<file path="src/rtl/nap_controller_if.sv">
// Button, status and time-digit bundle between the button front-end, nap_controller and
// time_register. The controller takes the slave side; whoever produces the buttons takes master.
interface nap_controller_if;
    logic       btn_mode;
    logic       btn_up;
    logic       btn_start;
    logic       btn_stop;
    logic       btn_snooze;
    logic       complete;

    logic [3:0] setHour10;
    logic [3:0] setHour1;
    logic [3:0] setMinute10;
    logic [3:0] setMinute1;
    logic [3:0] setSecond10;
    logic [3:0] setSecond1;
    logic       write;
    logic       start;
    logic       alarm;
    logic [2:0] cursor;
    logic [2:0] state;

    modport master (
        output btn_mode,
        output btn_up,
        output btn_start,
        output btn_stop,
        output btn_snooze,
        output complete,
        input  setHour10,
        input  setHour1,
        input  setMinute10,
        input  setMinute1,
        input  setSecond10,
        input  setSecond1,
        input  write,
        input  start,
        input  alarm,
        input  cursor,
        input  state
    );

    modport slave (
        input  btn_mode,
        input  btn_up,
        input  btn_start,
        input  btn_stop,
        input  btn_snooze,
        input  complete,
        output setHour10,
        output setHour1,
        output setMinute10,
        output setMinute1,
        output setSecond10,
        output setSecond1,
        output write,
        output start,
        output alarm,
        output cursor,
        output state
    );
endinterface

</file>
<file path="src/rtl/nap_controller.sv">
// Nap timer sequencer: digit editing, load/run/pause of time_register, timed alarm.
// Snooze (and its saved-digit registers) is built only when NAP_SNOOZE_EN is defined.
module nap_controller #(
    parameter int unsigned TICKS_PER_SEC = 50000000,
    parameter int unsigned ALARM_SEC     = 30,
    parameter int unsigned SNOOZE_MIN    = 5
) (
    input logic             clock,
    input logic             reset,
    nap_controller_if.slave bus
);

    localparam int unsigned TickW = (TICKS_PER_SEC > 1) ? $clog2(TICKS_PER_SEC) : 1;
    localparam int unsigned SecW  = (ALARM_SEC > 1) ? $clog2(ALARM_SEC) : 1;

    localparam logic [TickW-1:0] TickLast = TickW'(TICKS_PER_SEC - 1);
    localparam logic [SecW-1:0]  SecLast  = SecW'(ALARM_SEC - 1);
    localparam logic [3:0]       SnzMin10 = 4'(SNOOZE_MIN / 10);
    localparam logic [3:0]       SnzMin1  = 4'(SNOOZE_MIN % 10);
    localparam logic [2:0]       CurLast  = 3'd5;

    // Index 0 is Hour10, index 5 is Second1; limits allow up to 99:59:59.
    localparam logic [5:0][3:0] DigitMax = {4'd9, 4'd5, 4'd9, 4'd5, 4'd9, 4'd9};

    typedef enum logic [2:0] {
        StIdle  = 3'd0,
        StSet   = 3'd1,
        StLoad  = 3'd2,
        StRun   = 3'd3,
        StPause = 3'd4,
        StAlarm = 3'd5
`ifdef NAP_SNOOZE_EN
        ,
        StSnooze = 3'd6
`endif
    } state_e;

    state_e           state_q, state_d;
    logic [2:0]       cursor_q, cursor_d;
    logic [5:0][3:0]  digit_q, digit_d;
    logic             write_q, write_d;
    logic             start_q, start_d;
    logic             alarm_q, alarm_d;
    logic [TickW-1:0] tick_q, tick_d;
    logic [SecW-1:0]  sec_q, sec_d;

    logic             digits_nz;
    logic             alarm_done;
    logic             go_idle;

`ifdef NAP_SNOOZE_EN
    logic [5:0][3:0]  saved_q, saved_d;
    logic             snoozed_q, snoozed_d;
`else
    logic             unused_snooze;
    assign unused_snooze = ^{bus.btn_snooze, SnzMin10, SnzMin1};
`endif

    assign digits_nz  = |digit_q;
    assign alarm_done = (tick_q == TickLast) && (sec_q == SecLast);

    always_comb begin
        state_d  = state_q;
        cursor_d = cursor_q;
        digit_d  = digit_q;
        tick_d   = tick_q;
        sec_d    = sec_q;
        go_idle  = 1'b0;
`ifdef NAP_SNOOZE_EN
        saved_d   = saved_q;
        snoozed_d = snoozed_q;
`endif

        // Stop outranks every other button, so it is handled ahead of the per-state decode.
        if (bus.btn_stop) begin
            go_idle = 1'b1;
        end else begin
            case (state_q)
                StIdle: begin
                    if (bus.btn_start) begin
                        if (digits_nz) state_d = StLoad;
                    end else if (bus.btn_mode) begin
                        state_d  = StSet;
                        cursor_d = '0;
                    end
                end
                StSet: begin
                    if (bus.btn_start) begin
                        if (digits_nz) state_d = StLoad;
                    end else if (bus.btn_mode) begin
                        cursor_d = (cursor_q == CurLast) ? 3'd0 : cursor_q + 3'd1;
                    end else if (bus.btn_up) begin
                        digit_d[cursor_q] = (digit_q[cursor_q] >= DigitMax[cursor_q]) ?
                                            4'd0 : digit_q[cursor_q] + 4'd1;
                    end
                end
                StLoad: begin
                    state_d = StRun;
                end
                StRun: begin
                    if (bus.btn_start) begin
                        state_d = StPause;
                    end else if (bus.complete) begin
                        state_d = StAlarm;
                    end
                end
                StPause: begin
                    if (bus.btn_start) state_d = StRun;
                end
                StAlarm: begin
`ifdef NAP_SNOOZE_EN
                    if (bus.btn_snooze) begin
                        state_d = StSnooze;
                        digit_d = {4'd0, 4'd0, SnzMin1, SnzMin10, 4'd0, 4'd0};
                        // Keep the user's original digits across repeated snoozes.
                        if (!snoozed_q) saved_d = digit_q;
                        snoozed_d = 1'b1;
                    end else
`endif
                    if (alarm_done) begin
                        go_idle = 1'b1;
                    end else if (tick_q == TickLast) begin
                        tick_d = '0;
                        sec_d  = sec_q + SecW'(1);
                    end else begin
                        tick_d = tick_q + TickW'(1);
                    end
                end
`ifdef NAP_SNOOZE_EN
                StSnooze: begin
                    state_d = StLoad;
                end
`endif
                default: begin
                    state_d = StIdle;
                end
            endcase
        end

        if (go_idle) begin
            state_d  = StIdle;
            cursor_d = '0;
`ifdef NAP_SNOOZE_EN
            if (snoozed_q) digit_d = saved_q;
            snoozed_d = 1'b0;
`endif
        end

        // Counters idle at zero so every alarm entry starts a fresh timing window.
        if (state_d != StAlarm) begin
            tick_d = '0;
            sec_d  = '0;
        end

        write_d = (state_d == StLoad);
        start_d = (state_d == StRun);
        alarm_d = (state_d == StAlarm);
    end

    always_ff @(posedge clock or negedge reset) begin
        if (!reset) begin
            state_q  <= StIdle;
            cursor_q <= '0;
            digit_q  <= '0;
            write_q  <= 1'b0;
            start_q  <= 1'b0;
            alarm_q  <= 1'b0;
            tick_q   <= '0;
            sec_q    <= '0;
        end else begin
            state_q  <= state_d;
            cursor_q <= cursor_d;
            digit_q  <= digit_d;
            write_q  <= write_d;
            start_q  <= start_d;
            alarm_q  <= alarm_d;
            tick_q   <= tick_d;
            sec_q    <= sec_d;
        end
    end

`ifdef NAP_SNOOZE_EN
    always_ff @(posedge clock or negedge reset) begin
        if (!reset) begin
            saved_q   <= '0;
            snoozed_q <= 1'b0;
        end else begin
            saved_q   <= saved_d;
            snoozed_q <= snoozed_d;
        end
    end
`endif

    assign bus.setHour10   = digit_q[0];
    assign bus.setHour1    = digit_q[1];
    assign bus.setMinute10 = digit_q[2];
    assign bus.setMinute1  = digit_q[3];
    assign bus.setSecond10 = digit_q[4];
    assign bus.setSecond1  = digit_q[5];
    assign bus.write       = write_q;
    assign bus.start       = start_q;
    assign bus.alarm       = alarm_q;
    assign bus.cursor      = cursor_q;
    assign bus.state       = state_q;

endmodule
</file>
<file path="src/flat_wrapper.sv">
// flat-port wrapper written by rule: the top's interface ports become plain ports
module nap_controller_flat 
#(
    parameter int unsigned TICKS_PER_SEC = 50000000,
    parameter int unsigned ALARM_SEC     = 30,
    parameter int unsigned SNOOZE_MIN    = 5
)
  (clock, reset, bus_btn_mode, bus_btn_up, bus_btn_start, bus_btn_stop, bus_btn_snooze, bus_complete, bus_setHour10, bus_setHour1, bus_setMinute10, bus_setMinute1, bus_setSecond10, bus_setSecond1, bus_write, bus_start, bus_alarm, bus_cursor, bus_state);
  nap_controller_if bus_i ();
  input logic clock;
  input logic reset;
  input wire logic [$bits(bus_i.btn_mode)-1:0] bus_btn_mode;
  input wire logic [$bits(bus_i.btn_up)-1:0] bus_btn_up;
  input wire logic [$bits(bus_i.btn_start)-1:0] bus_btn_start;
  input wire logic [$bits(bus_i.btn_stop)-1:0] bus_btn_stop;
  input wire logic [$bits(bus_i.btn_snooze)-1:0] bus_btn_snooze;
  input wire logic [$bits(bus_i.complete)-1:0] bus_complete;
  output wire logic [$bits(bus_i.setHour10)-1:0] bus_setHour10;
  output wire logic [$bits(bus_i.setHour1)-1:0] bus_setHour1;
  output wire logic [$bits(bus_i.setMinute10)-1:0] bus_setMinute10;
  output wire logic [$bits(bus_i.setMinute1)-1:0] bus_setMinute1;
  output wire logic [$bits(bus_i.setSecond10)-1:0] bus_setSecond10;
  output wire logic [$bits(bus_i.setSecond1)-1:0] bus_setSecond1;
  output wire logic [$bits(bus_i.write)-1:0] bus_write;
  output wire logic [$bits(bus_i.start)-1:0] bus_start;
  output wire logic [$bits(bus_i.alarm)-1:0] bus_alarm;
  output wire logic [$bits(bus_i.cursor)-1:0] bus_cursor;
  output wire logic [$bits(bus_i.state)-1:0] bus_state;
  assign bus_i.btn_mode = bus_btn_mode;
  assign bus_i.btn_up = bus_btn_up;
  assign bus_i.btn_start = bus_btn_start;
  assign bus_i.btn_stop = bus_btn_stop;
  assign bus_i.btn_snooze = bus_btn_snooze;
  assign bus_i.complete = bus_complete;
  assign bus_setHour10 = bus_i.setHour10;
  assign bus_setHour1 = bus_i.setHour1;
  assign bus_setMinute10 = bus_i.setMinute10;
  assign bus_setMinute1 = bus_i.setMinute1;
  assign bus_setSecond10 = bus_i.setSecond10;
  assign bus_setSecond1 = bus_i.setSecond1;
  assign bus_write = bus_i.write;
  assign bus_start = bus_i.start;
  assign bus_alarm = bus_i.alarm;
  assign bus_cursor = bus_i.cursor;
  assign bus_state = bus_i.state;
  nap_controller #(.TICKS_PER_SEC(TICKS_PER_SEC), .ALARM_SEC(ALARM_SEC), .SNOOZE_MIN(SNOOZE_MIN)) u_core (.clock(clock), .reset(reset), .bus(bus_i));
endmodule
</file>
<file path="config.mk">
export PLATFORM = ihp-sg13g2
export DESIGN_NAME = nap_controller_flat
export DESIGN_NICKNAME = d
export VERILOG_FILES = /design/src/rtl/nap_controller_if.sv /design/src/rtl/nap_controller.sv /design/src/flat_wrapper.sv
export SDC_FILE = /design/constraint.sdc
export NUM_CORES = 1
export LEC_CHECK = 0
export BUFFER_PORTS_ARGS = -buffer_cell sg13g2_buf_2
export CAP_MARGIN = 0
export CORE_ASPECT_RATIO = 0.6
export CORE_MARGIN = 25
export CORE_UTILIZATION = 41
export CTS_CLUSTER_SIZE = 6
export DETAILED_ROUTE_END_ITERATION = 10
export REMOVE_ABC_BUFFERS = 1
export SLEW_MARGIN = 20
export SYNTH_ARGS = -nofsm -noshare
export SYNTH_HDL_FRONTEND = slang
export SYNTH_SLANG_ARGS = --single-unit
export TNS_END_PERCENT = 30
</file>
<file path="constraint.sdc">
create_clock -name clock -period 4 [get_ports clock]
set_input_delay 0.4 -clock clock [delete_from_list [all_inputs] [get_ports clock]]
set_output_delay 0.4 -clock clock [all_outputs]
set_load 0.02 [all_outputs]
</file>
# After elaboration in Yosys (flattened, before gate mapping)
# Memory sizes are Yosys's and may differ from the RTL's.
# Cells that the tools add are included.
# totals
register_bits,64
latch_bits,0
ram_bits,0
mem_bits_ro,32
wordCells,92
n_memories,1
# mem_list
memory,words,width,read_ports,rd_clocked_by_memory_dff,write_ports,line_no,text
(no name shown),8,4,1,0,0,nap_controller.sv:93,digit_d[cursor_q] = (digit_q[cursor_q] >= DigitMax[cursor_q]) ?
# op_classes
n_addsub,4
n_mul,0
div,0
magnitude_cmp,3
n_eq_ne,19
shift,0
mux,38
bitwise_logic,3
n_reduce_logical,11
# op_table
op,n
26-bit two-way mux,5
3-bit two-way mux,16
26-bit by 1-bit adder with 26-bit output (second input constant),1
26-bit == test (second input constant),1
5-bit two-way mux,5
24-bit bitwise mux,1
24-bit OR reduction,1
3-bit one-hot mux with 6 select lines,1
4-bit two-way mux,4
4-bit binary-select mux with 3-bit select,1
4-bit demux with 3-bit select,1
3-bit by 2-bit == test with 1-bit output (second input constant),4
3-bit == test (second input constant),4
3-bit by 2-bit != test with 1-bit output (second input constant),4
3-bit one-hot mux with 2 select lines,1
6-bit AND reduction,1
5-bit by 1-bit adder with 5-bit output (second input constant),1
5-bit == test (second input constant),1
5-bit AND reduction,1
4-bit by 1-bit adder with 4-bit output (second input constant),1
4-bit greater-or-equal comparator,1
3-bit by 4-bit less-than comparator with 1-bit output (second input constant),1
2-bit by 1-bit != test with 1-bit output (second input constant),2
4-bit AND reduction,1
other kinds (12),18

# Depth between registers and ports, before layout
# Gate-level depths: netlist (run 1).
# logic_depth
word_depth,9
ltp_mapped,9

# Least setup slack after synthesis (run 1)
# Ideal clock, no wire load.
# synth_timing
path_kind,register -> register
startpoint,reg u_core.cursor_q[0] (netlist: u_core.bus.cursor[0])
endpoint,"reg u_core.digit_q, in the netlist u_core.bus.setSecond1[2]"
setup_ns,0.119
t_arrival_ns,1.358
slack_ns,2.523
path_stages_with_launch,7
path_cell_list,dfrbpq_1 > buf_16 > mux2_1 > a221oi_1 > a221oi_1 > a221oi_1 > mux2_1
# synth_between
elab_chain_cells,5
elab_cells_between_ends,13
classes_between,1 x add/sub; 3 x order compare; 7 x mux; 1 x reduce/logical; 1 x memory
# synth_lines
item,line_no,text
from (decl),nap_controller.sv:39,"logic [2:0] cursor_q, cursor_d;"
from (signal assigned),nap_controller.sv:172,cursor_q <= cursor_d;
memory 8 x 4 bit (tied with other cells),-,
4-bit two-way mux (not written as such) (tied with other cells),nap_controller.sv:93,
4-bit greater-or-equal comparator (tied with other cells),nap_controller.sv:93,
4-bit two-way mux or 4-bit demux with 3-bit select (tied branches),nap_controller.sv:93,
24-bit bitwise mux *,nap_controller.sv:93,
to (signal assigned),nap_controller.sv:173,digit_q <= digit_d;
to (decl),nap_controller.sv:40,"logic [5:0][3:0] digit_q, digit_d;"
# Every way passes the cells marked *; elsewhere a longest branch is shown, timed or not. The select of a mux whose other input is x is not followed.
# A chain may end at the register's enable or synchronous reset.

# Worst setup path in the final report (run 1)
# Same ends and word-level chain as after synthesis.

==> flow_summary_export.csv, run 1 <==
group,metric,value,unit
min_path,worst_hold_check_path_type,"primary input to register",
setup_path,worstPathRequired,4.17,ns
finish,fin_nets,450,
synthesis,ys_top_cells_by_area,"sg13g2_dfrbpq_1, sg13g2_mux2_1, sg13g2_nor2_1",
setup_path,slowest_stage,"sg13g2_a221oi_1",
outcome,violations,"fanout limit",
synthesis,synth_area_per_cell,17.0,um2
finish,post_route_cells_drive_above_1_share,16.1,%
clocking,clkTransAtPathRegs,0.03,ns
synthesis,synthDominantAreaCellType,"sg13g2_dfrbpq_1",
die,design.portCount,41,
synthesis,synth_flop_cell,"sg13g2_dfrbpq_1",
die,starting_density,42.2,%
detailed_routing,wl_per_cell,28.7,um
synthesis,netlist_area,0.00644,mm2
setup_path,timing.critical_path.slowest_cell_delay,0.47,ns
clocking,clock_tree_from_tritoncts,"built",
sta,achievable-frequency,0.519,GHz
finish,syn_to_final_growth,15.9,%
sta,timing.setup.tns,0,ns
placement,numPlacedInstances,423,
setup_path,arrival_time_worst_endpoint,2.10,ns
detailed_routing,first_pass_iters,4,
setup_path,crit_path_start,"u_core.bus.cursor[0]",
sta,finalWorstPathRequiredPeriod,1.93,ns
die,nWellTaps,0,
outcome,run_status,"finished with violations",
sta,unrepaired_setup_endpoints_after_global_routing,"no",
detailed_routing,vias,2889,
die,site_rows,25,
sta,tightest_slew,0.529,ns
clocking,clockRootBuffer,"sg13g2_buf_8",
setup_path,setup.reg_to_reg.worst_slack,2.07,ns
placement,weighted_congestion_at_the_end_of_routability_driven_global_placement,0.495,
pwr,vdd.ir_drop.worst,5440,uV
synthesis,synth_cell_types,36,
pwr,total_leakage_power,531,nW
clocking,tritoncts_num_sinks,64,
setup_path,regToRegStartpoint,"u_core.bus.cursor[0]",
detailed_routing,detailedRoute.firstIterationViolations,210,
synthesis,synth.top_cell.area_share,48.7,%
synthesis,synth_cells,379,
clocking,holdBufCountCts,0,
grt,pin_count_of_the_biggest_net_entering_global_routing,17,
detailed_routing,wl,12600,um
clocking,numCtsBuffers,17,
setup_path,crit_top_cell,"sg13g2_a221oi_1",
die,die_w,212,um
finish,core_occupancy_in_the_finished_layout,48.9,%
grt,first_global_vias,3114,
sta,clock_skew,0.00503,ns
detailed_routing,antenna_violating_nets_remaining,0,
sta,final-setup-viol-count,0,
setup_path,critPathMaxFanout,8,
die,overall_die_height,147,um
sta,finalCritPeriodShare,48.2,%
synthesis,yosysWarningCount,1,
grt,globalRouteOverflowTotal,0,
min_path,timing.hold.worst.start,"bus_btn_stop",
run,max_cap_viol_count,0,
pwr,power_density,260,mW/mm2
die,core,0.0152,mm2
die,die_outline_area,0.0311,mm2
clocking,ctsLongestPathBuffers,2,
setup_path,cp_cell_sequence,"buf_1, mux2_1, a221oi_1, a221oi_1, a221oi_1, mux2_1",
detailed_routing,drc,0,
finish,filler_cell_count,874,
setup_path,critical_path_class,"register to register",
placement,final_hpwl_from_detailed_placement,9640,um
sta,number_of_max_fanout_violations_in_the_final_report,1,
clocking,cts-htree-levels,4,
synthesis,synth_sequential_area_ratio,48.7,%
sta,slew_headroom,78.9,%
grt,antenna_found_initial,0,
sta,final_hold_viol_count,0,
grt,grt.total_usage,5.63,%
finish,antennaDiodeCount,0,
clocking,worst_skew_pair.late_latency,0.29,ns
setup_path,worst_setup_path_start_kind,"register",
grt,global_route_wire_length_before_repair,20100,um
sta,slew_viol_final,0,
placement,numPortBuffers,39,
finish,layout.cells.non_filler,440,
setup_path,end_kind,"register",
clocking,post-cts-setup-buffers,0,
clocking,postCtsResizedCells,0,
detailed_routing,detail_route.vias_per_cell,6.57,
synthesis,postSynthRegisterBits,64,
==> where the power goes <==
part | switching, mW | internal [mW] | total [mW]
clock network | 0.226 | 0.597 | 0.824
registers | 0.0134 | 0.901 | 0.914
logic | 0.128 | 0.0754 | 0.204
total | 0.368 | 1.57 | 1.94
==> cells by family (layout without fill, tap and decap cells) <==
kind of cell	Yosys count	in the layout	share of synthesized area, %
compound gates	59	59	9.36
buf+inv	33	94	5.07
flops	64	64	48.7
mux	21	21	6.01
simple gates	178	178	25.4
xor+xnor	24	24	5.41
==> cell type report <==
type | instances | area, um2 | share of cell area, %
flip-flops and latches | 64 | 3140 | 42.0
multi-input cells | 282 | 2970 | 39.9
clock buffers | 17 | 749 | 10.0
repair buffers | 61 | 513 | 6.88
inverters | 16 | 87.1 | 1.17
==> Yosys cell counts, types with 3 or more instances <==
cell,count
sg13g2_a221oi_1,6
sg13g2_nand4_1,12
sg13g2_xnor2_1,10
sg13g2_nor2_1,43
sg13g2_nor3_1,6
sg13g2_mux2_1,18
sg13g2_xor2_1,14
sg13g2_o21ai_1,26
sg13g2_and2_1,9
sg13g2_buf_8,3
sg13g2_dfrbpq_1,64
sg13g2_nand2_1,28
sg13g2_buf_2,4
sg13g2_a22oi_1,9
sg13g2_or2_2,4
sg13g2_buf_4,3
sg13g2_nor4_1,13
sg13g2_or2_1,3
sg13g2_nand3_1,18
sg13g2_and4_1,3
sg13g2_inv_1,16
sg13g2_a21oi_1,14
sg13g2_mux2_2,3
sg13g2_nor2b_1,12
sg13g2_nand2b_1,11
sg13g2_and3_1,6
sg13g2_nand3b_1,3
sg13g2_buf_1,6
==> critical path, delay by kind of cell (launching register included) <==
kind	cells	cell delay [ns]
buffers and inverters	1	0.18
AO/OA/AOI/OAI	3	0.99
flip-flops	1	0.22
multiplexers	2	0.42
==> cells in the final DEF, fill, tap and decap left out <==
cell / instances
sg13g2_and4_1: 3
sg13g2_a221oi_1: 6
sg13g2_nor4_2: 2
sg13g2_nor2_1: 43
sg13g2_nor4_1: 13
sg13g2_nor3_2: 2
sg13g2_buf_1: 22
sg13g2_nand2_1: 28
sg13g2_a21o_2: 2
sg13g2_a21oi_1: 14
sg13g2_buf_16: 16
sg13g2_a22oi_1: 9
sg13g2_or2_1: 3
sg13g2_or3_1: 1
sg13g2_dfrbpq_1: 64
sg13g2_nor2_2: 1
sg13g2_mux2_1: 18
sg13g2_nand3_1: 18
sg13g2_xor2_1: 14
sg13g2_nor2b_1: 12
sg13g2_and3_1: 6
sg13g2_nor3_1: 6
sg13g2_and2_1: 9
sg13g2_or2_2: 4
sg13g2_buf_8: 1
sg13g2_o21ai_1: 26
sg13g2_nand4_1: 12
sg13g2_nand2b_1: 11
sg13g2_nor2b_2: 1
sg13g2_inv_1: 16
sg13g2_nand3b_1: 3
sg13g2_buf_2: 39
sg13g2_a21o_1: 2
sg13g2_xnor2_1: 10
sg13g2_mux2_2: 3
==> sequential cells by signal, summed over array words and instances, names as in the netlist <==
name,count
u_core.bus.setMinute10,4
u_core.bus.setSecond10,4
u_core.bus.setHour1,4
u_core.bus.write,1
u_core.bus.state,3
u_core.bus.setSecond1,4
u_core.sec_q,5
u_core.bus.alarm,1
u_core.tick_q,26
u_core.bus.start,1
u_core.bus.setHour10,4
u_core.bus.cursor,3
u_core.bus.setMinute1,4
==> per-stage QoR <==
stage | area, um2 | power, mW | setup WS, ns | hold slack, ns
floorplan | 6200 | 1.05 | 2.39 | 0.288
global placement | 6710 | 1.12 | 2.16 | 0.292
detailed placement | 6710 | 1.12 | 2.12 | 0.300
CTS | 7460 | 1.95 | 2.10 | 0.278
global route | 7460 | 2.00 | 1.91 | 0.278
finish | 7460 | 1.94 | 2.07 | 0.299
==> path summary, 6_finish.rpt <==
path / endpoint / cells past startpoint
setup / recovery: u_core.bus.setSecond1[2] / 6
hold / removal: u_core.bus.state[2] / 2
setup reg to reg: u_core.bus.setSecond1[2] / 6
hold reg to reg: u_core.bus.setMinute10[3] / 1
max in group asynchronous: u_core.tick_q[20] / 4
min in group asynchronous: u_core.bus.setMinute10[2] / 1
==> routing by layer <==
layer / routed length [um] / part of all wire, % / global-route usage [%]
Metal5: 42 / 0.33 / 0
Metal4: 204 / 1.6 / 0.0995
Metal3: 6250 / 50 / 10.2
Metal2: 6130 / 49 / 12.4
(Power assumes the default switching activity.)
==> inputs of run 2 (changes only) <==
clock period = 1.7 ns   (was 4 ns; I/O delays follow)
==> flow_summary_export.csv, run 2 (synthesis results as in run 1) <==
group,metric,value,unit
detailed_routing,antenna_violating_nets_remaining,0,
detailed_routing,wl,13400,um
setup_path,critPathMaxFanout,8,
clocking,ctsLongestPathBuffers,2,
grt,first_global_vias,3161,
clocking,clkTransAtPathRegs,0.03,ns
clocking,tritoncts_num_sinks,64,
clocking,clock_tree_from_tritoncts,"built",
grt,global_route_wire_length_before_repair,20900,um
run,max_cap_viol_count,0,
setup_path,regToRegStartpoint,"u_core.bus.cursor[1]",
finish,post_route_cells_drive_above_1_share,17.0,%
die,die_outline_area,0.0311,mm2
detailed_routing,wl_per_cell,29.3,um
setup_path,setup.reg_to_reg.worst_slack,0.11,ns
min_path,timing.hold.worst.start,"bus_btn_stop",
finish,antennaDiodeCount,0,
finish,syn_to_final_growth,18.6,%
finish,filler_cell_count,876,
clocking,numCtsBuffers,17,
sta,number_of_max_fanout_violations_in_the_final_report,1,
setup_path,slowest_stage,"sg13g2_dfrbpq_1",
grt,globalRouteOverflowTotal,0,
finish,commonest_cells_after_routing_fill_and_taps_aside,"sg13g2_dfrbpq_1, sg13g2_nor2_1, sg13g2_buf_2",
sta,clock_skew,0.0113,ns
outcome,violations,"fanout limit",
grt,pin_count_of_the_biggest_net_entering_global_routing,17,
clocking,clockRootBuffer,"sg13g2_buf_8",
setup_path,end_kind,"register",
grt,antenna_found_initial,0,
die,overall_die_height,147,um
finish,fin_nets,469,
min_path,worst_hold_check_path_type,"primary input to register",
sta,achievable-frequency,0.630,GHz
grt,grt.total_usage,5.94,%
pwr,power_density,604,mW/mm2
detailed_routing,detailedRoute.firstIterationViolations,320,
detailed_routing,detail_route.vias_per_cell,6.62,
die,design.portCount,41,
die,die_w,212,um
finish,top_regs,"u_core.tick_q (26), u_core.sec_q (5)",
setup_path,reg2reg_depth,7,
setup_path,arrival_time_worst_endpoint,1.77,ns
sta,final-setup-viol-count,0,
finish,largest_register_ffs,26,
die,starting_density,42.2,%
sta,slew_headroom,81.7,%
sta,slew_viol_final,0,
sta,tightest_slew,0.459,ns
finish,mostFrequentLayoutCell,"sg13g2_dfrbpq_1",
setup_path,critical_path.n_buffers_inverters,1,
setup_path,timing.critical_path.slowest_cell_delay,0.26,ns
die,nWellTaps,0,
sta,timing.setup.tns,0,ns
finish,largest_reg_by_ff_count,"u_core.tick_q",
setup_path,path_depth,7,
detailed_routing,first_pass_iters,4,
setup_path,worstPathRequired,1.88,ns
placement,post_dp_cell_area,0.00684,mm2
pwr,vdd.ir_drop.worst,8750,uV
placement,numPortBuffers,39,
sta,unrepaired_setup_endpoints_after_global_routing,"no",
placement,final_hpwl_from_detailed_placement,10300,um
sta,finalCritPeriodShare,93.4,%
setup_path,path_delay_family,"compound AO/OA/AOI/OAI gates",
clocking,worst_skew_pair.late_latency,0.29,ns
setup_path,cp_cell_sequence,"nor2b_2, a22oi_1, a21o_2, or2_2, a221oi_1, buf_1, mux2_1",
detailed_routing,vias,3040,
min_path,worst_hold_path.endpoint,"u_core.bus.state[2]",
detailed_routing,drc,0,
setup_path,worst_setup_path_start_kind,"register",
die,core,0.0152,mm2
sta,final_hold_viol_count,0,
die,site_rows,25,
sta,finalWorstPathRequiredPeriod,1.59,ns
placement,weighted_congestion_at_the_end_of_routability_driven_global_placement,0.502,
min_path,whs_path_depth,2,
pwr,total_leakage_power,519,nW
setup_path,worstReg2RegEnd,"u_core.bus.setMinute1[2]",
setup_path,critical_path_class,"register to register",
finish,layout.cell_area.non_filler,0.00763,mm2
clocking,cts-htree-levels,4,
outcome,run_status,"finished with violations",
run 2: cell types whose count changed in the layout (fill, tap and decap cells not counted):
| cell | before | now |
|---|---|---|
| sg13g2_a21oi_1 | 14 | 13 |
| sg13g2_a21oi_2 | 0 | 1 |
| sg13g2_buf_1 | 22 | 37 |
| sg13g2_buf_2 | 39 | 43 |
| sg13g2_nor4_1 | 13 | 11 |
| sg13g2_nor4_2 | 2 | 4 |
run 2: layout make-up:
type                       count  area (um2)  area share, %
inverter                      16        87.1           1.14
multi-input combinational    282        3000           39.3
sequential                    64        3140           41.1
timing repair buffer          80         659           8.63
clock buffer                  17         749           9.82
run 2: repair_timing:
| action | in CTS | in global routing |
|---|---|---|
| gates resized for setup | 0 | 4 |
| hold buffers | 0 | 0 |
| setup buffers | 0 | 2 |
| setup endpoints to repair | 0 | 15 |
run 2: worst max-delay path by stage:
| stage | from | to | slack (ns) |
|---|---|---|---|
| floorplan | u_core.bus.cursor[0] | u_core.bus.setSecond1[2] | 0.09 |
| global placement | u_core.bus.cursor[2] | u_core.bus.setSecond1[2] | 0.14 |
| detailed placement | u_core.bus.cursor[2] | u_core.bus.setHour1[2] | 0.08 |
| CTS | u_core.bus.cursor[0] | u_core.bus.setMinute1[2] | 0.04 |
| global route | u_core.bus.cursor[0] | u_core.bus.setHour10[1] | 0.03 |
| finish | u_core.bus.cursor[1] | u_core.bus.setMinute1[2] | 0.11 |
run 2: where the power goes:
| part | switching [mW] | internal [mW] |
|---|---|---|
| registers | 0.0373 | 2.12 |
| clock network | 0.543 | 1.40 |
| logic | 0.315 | 0.192 |
| total | 0.895 | 3.72 |
run 2: stage by stage:
| step | power (mW) | std cells | hold slack [ns] | utilization [%] | worst slack, ns |
|---|---|---|---|---|---|
| after floorplan | 2.46 | 362 | 0.226 | - | 0.0892 |
| after global placement | 2.65 | 440 | 0.296 | 44.9 | 0.144 |
| after CTS | 4.63 | 457 | 0.0497 | 49.8 | 0.0370 |
| after detailed placement | 2.67 | 440 | 0.299 | 44.9 | 0.0822 |
| final | 4.61 | 459 | 0.0667 | 50.1 | 0.112 |
| after global routing | 4.77 | 459 | 0.0458 | 50.1 | 0.0284 |
run 2: routing by layer:
metal   vias up  routed length, um  track usage, %
Metal1     1537                  -               -
Metal2     1428               6170            12.9
Metal3       64               6800            10.8
Metal4       11                288               0
Metal5        -                187           0.234
==> inputs of run 3 (changes only) <==
CTS_BUF_LIST = sg13g2_buf_8 sg13g2_buf_16   (was unset)
clock period = 1.6 ns   (was 1.7 ns; I/O delays follow)
==> flow_summary_export.csv, run 3 (synthesis results as in run 1) <==
group,metric,value,unit
die,die_outline_area,0.0311,mm2
finish,commonest_cells_after_routing_fill_and_taps_aside,"sg13g2_dfrbpq_1, sg13g2_buf_1, sg13g2_nor2_1, sg13g2_buf_2, sg13g2_nand2_1",
detailed_routing,antenna_violating_nets_remaining,0,
placement,final_hpwl_from_detailed_placement,10100,um
pwr,seq_power_share,46.5,%
sta,achievable-frequency,0.655,GHz
detailed_routing,vias,3055,
clocking,tritoncts_num_sinks,64,
finish,layout.cell_area.non_filler,0.00781,mm2
finish,syn_to_final_growth,21.3,%
sta,final-setup-viol-count,0,
sta,tightest_slew,0.330,ns
setup_path,worstReg2RegEnd,"u_core.bus.setSecond1[2]",
pwr,power_report.internal_total,3.96,mW
clocking,cts-htree-levels,4,
clocking,clkTransAtPathRegs,0.03,ns
die,core,0.0152,mm2
clocking,numCtsBuffers,17,
min_path,worst_hold_path.endpoint,"u_core.bus.state[2]",
pwr,power.share.switching,19.1,%
die,design.portCount,41,
pwr,power_density,628,mW/mm2
sta,final_hold_viol_count,0,
finish,top_regs,"u_core.tick_q (26), u_core.sec_q (5)",
clocking,worst_skew_pair.late_latency,0.29,ns
clocking,ctsLongestPathBuffers,2,
setup_path,setup.reg_to_reg.worst_slack,0.07,ns
finish,layout.cells.non_filler,477,
finish,mostFrequentLayoutCell,"sg13g2_dfrbpq_1",
outcome,violations,"fanout limit",
setup_path,arrival_time_worst_endpoint,1.70,ns
sta,worst_hold_slack,0.0546,ns
placement,detailedPlace.worstSlack,-0.0269,ns
run,max_cap_viol_count,0,
sta,finalWorstPathRequiredPeriod,1.53,ns
die,nWellTaps,0,
sta,clock_skew,0.00745,ns
grt,global_route_wire_length_before_repair,20600,um
finish,core_occupancy_in_the_finished_layout,51.2,%
pwr,power_frac_comb,11.4,%
pwr,share_clk_of_total_power,42.1,%
die,die_w,212,um
setup_path,crit_path_start,"u_core.bus.cursor[2]",
setup_path,critPathMaxFanout,6,
finish,post_route_cells_drive_above_1_share,17.4,%
pwr,total_leakage_power,513,nW
setup_path,end_kind,"register",
finish,fin_nets,487,
grt,grt.total_usage,5.79,%
placement,numPortBuffers,39,
die,overall_die_height,147,um
clocking,clockRootBuffer,"sg13g2_buf_8",
placement,weighted_congestion_at_the_end_of_routability_driven_global_placement,0.503,
setup_path,regToRegStartpoint,"u_core.bus.cursor[2]",
pwr,vdd.ir_drop.worst,19400,uV
die,starting_density,42.2,%
sta,postLayoutSetupSlackWorst,0.0727,ns
detailed_routing,detail_route.vias_per_cell,6.40,
pwr,overall_power,4.90,mW
finish,largest_register_ffs,26,
finish,largest_reg_by_ff_count,"u_core.tick_q",
sta,timing.setup.tns,0,ns
grt,first_global_vias,3227,
grt,antenna_found_initial,0,
detailed_routing,drc,0,
detailed_routing,first_pass_iters,4,
die,site_rows,25,
sta,slew_viol_final,0,
sta,number_of_max_fanout_violations_in_the_final_report,1,
setup_path,reg2reg_depth,9,
outcome,run_status,"finished with violations",
detailed_routing,wl_per_cell,27.6,um
setup_path,critical_path_class,"register to register",
setup_path,worst_setup_path_start_kind,"register",
clocking,clock_tree_from_tritoncts,"built",
sta,slew_headroom,86.8,%
pwr,p_sw,938,uW
detailed_routing,wl,13200,um
grt,globalRouteOverflowTotal,0,
detailed_routing,detailedRoute.firstIterationViolations,177,
placement,numPlacedInstances,455,
finish,antennaDiodeCount,0,
placement,post_dp_cell_area,0.00696,mm2
grt,pin_count_of_the_biggest_net_entering_global_routing,17,
sta,finalCritPeriodShare,95.5,%
setup_path,worstPathRequired,1.77,ns
min_path,worst_hold_check_path_type,"primary input to register",
min_path,whs_path_depth,2,
min_path,timing.hold.worst.start,"bus_btn_stop",
-- run 3: changes by cell type in the layout (fill, tap and decap cells not counted) --
cell,delta
sg13g2_nand2b_2,+1
sg13g2_nor4_2,+2
sg13g2_buf_1,+15
sg13g2_a21oi_2,-1
sg13g2_a21oi_1,+1
sg13g2_nor4_1,-2
sg13g2_nand2b_1,-1
sg13g2_buf_4,+3
-- run 3: area by class of cell --
type	instances	area, um2
Multi-Input combinational cell	282	3020
Sequential cell	64	3140
Inverter	16	87.1
Timing Repair Buffer	98	811
Fill cell	853	7440
Clock buffer	17	749
-- run 3: power by group through the flow --
stage | combinational, mW | sequential, mW | clock (mW)
after CTS | 0.548 | 2.28 | 2.08
final | 0.559 | 2.28 | 2.06
after floorplan | 0.270 | 2.35 | 0
after detailed placement | 0.532 | 2.30 | 0
after global placement | 0.522 | 2.30 | 0
after global routing | 0.612 | 2.29 | 2.16
-- run 3: worst max-delay path: stages (launching register included) --
cell             delay (ns)
sg13g2_dfrbpq_1        0.24
sg13g2_buf_1           0.15
sg13g2_inv_1           0.06
sg13g2_buf_1           0.15
sg13g2_a21oi_1         0.10
sg13g2_a221oi_1        0.22
sg13g2_buf_1           0.16
sg13g2_a221oi_1        0.07
sg13g2_buf_2           0.14
sg13g2_mux2_1          0.12
-- run 3: repair_timing --
| item | CTS | global route |
|---|---|---|
| resized for setup | 0 | 8 |
| setup endpoints to repair | 6 | 40 |
| pin swaps | 0 | 2 |
| setup buffers | 2 | 3 |
| hold buffers | 0 | 0 |
-- run 3: worst max path at each step --
stage                                     endpoint  cells after the start  slack, ns
after floorplan           u_core.bus.setSecond1[2]                      6      -0.01
after global placement      u_core.bus.setHour1[2]                      8       0.02
after detailed placement  u_core.bus.setSecond1[2]                      8      -0.03
after CTS                        u_core.tick_q[11]                      7       0.07
after global routing        u_core.bus.setHour1[0]                      8     -0.002
final                     u_core.bus.setSecond1[2]                      9       0.07
-- run 3: per-layer routing --
metal	vias up	GRT usage, %	routed length, um
Metal5	-	0	0
Metal4	0	0	338
Metal3	58	10.8	6650
Metal2	1419	12.5	6160
Metal1	1578	-	-
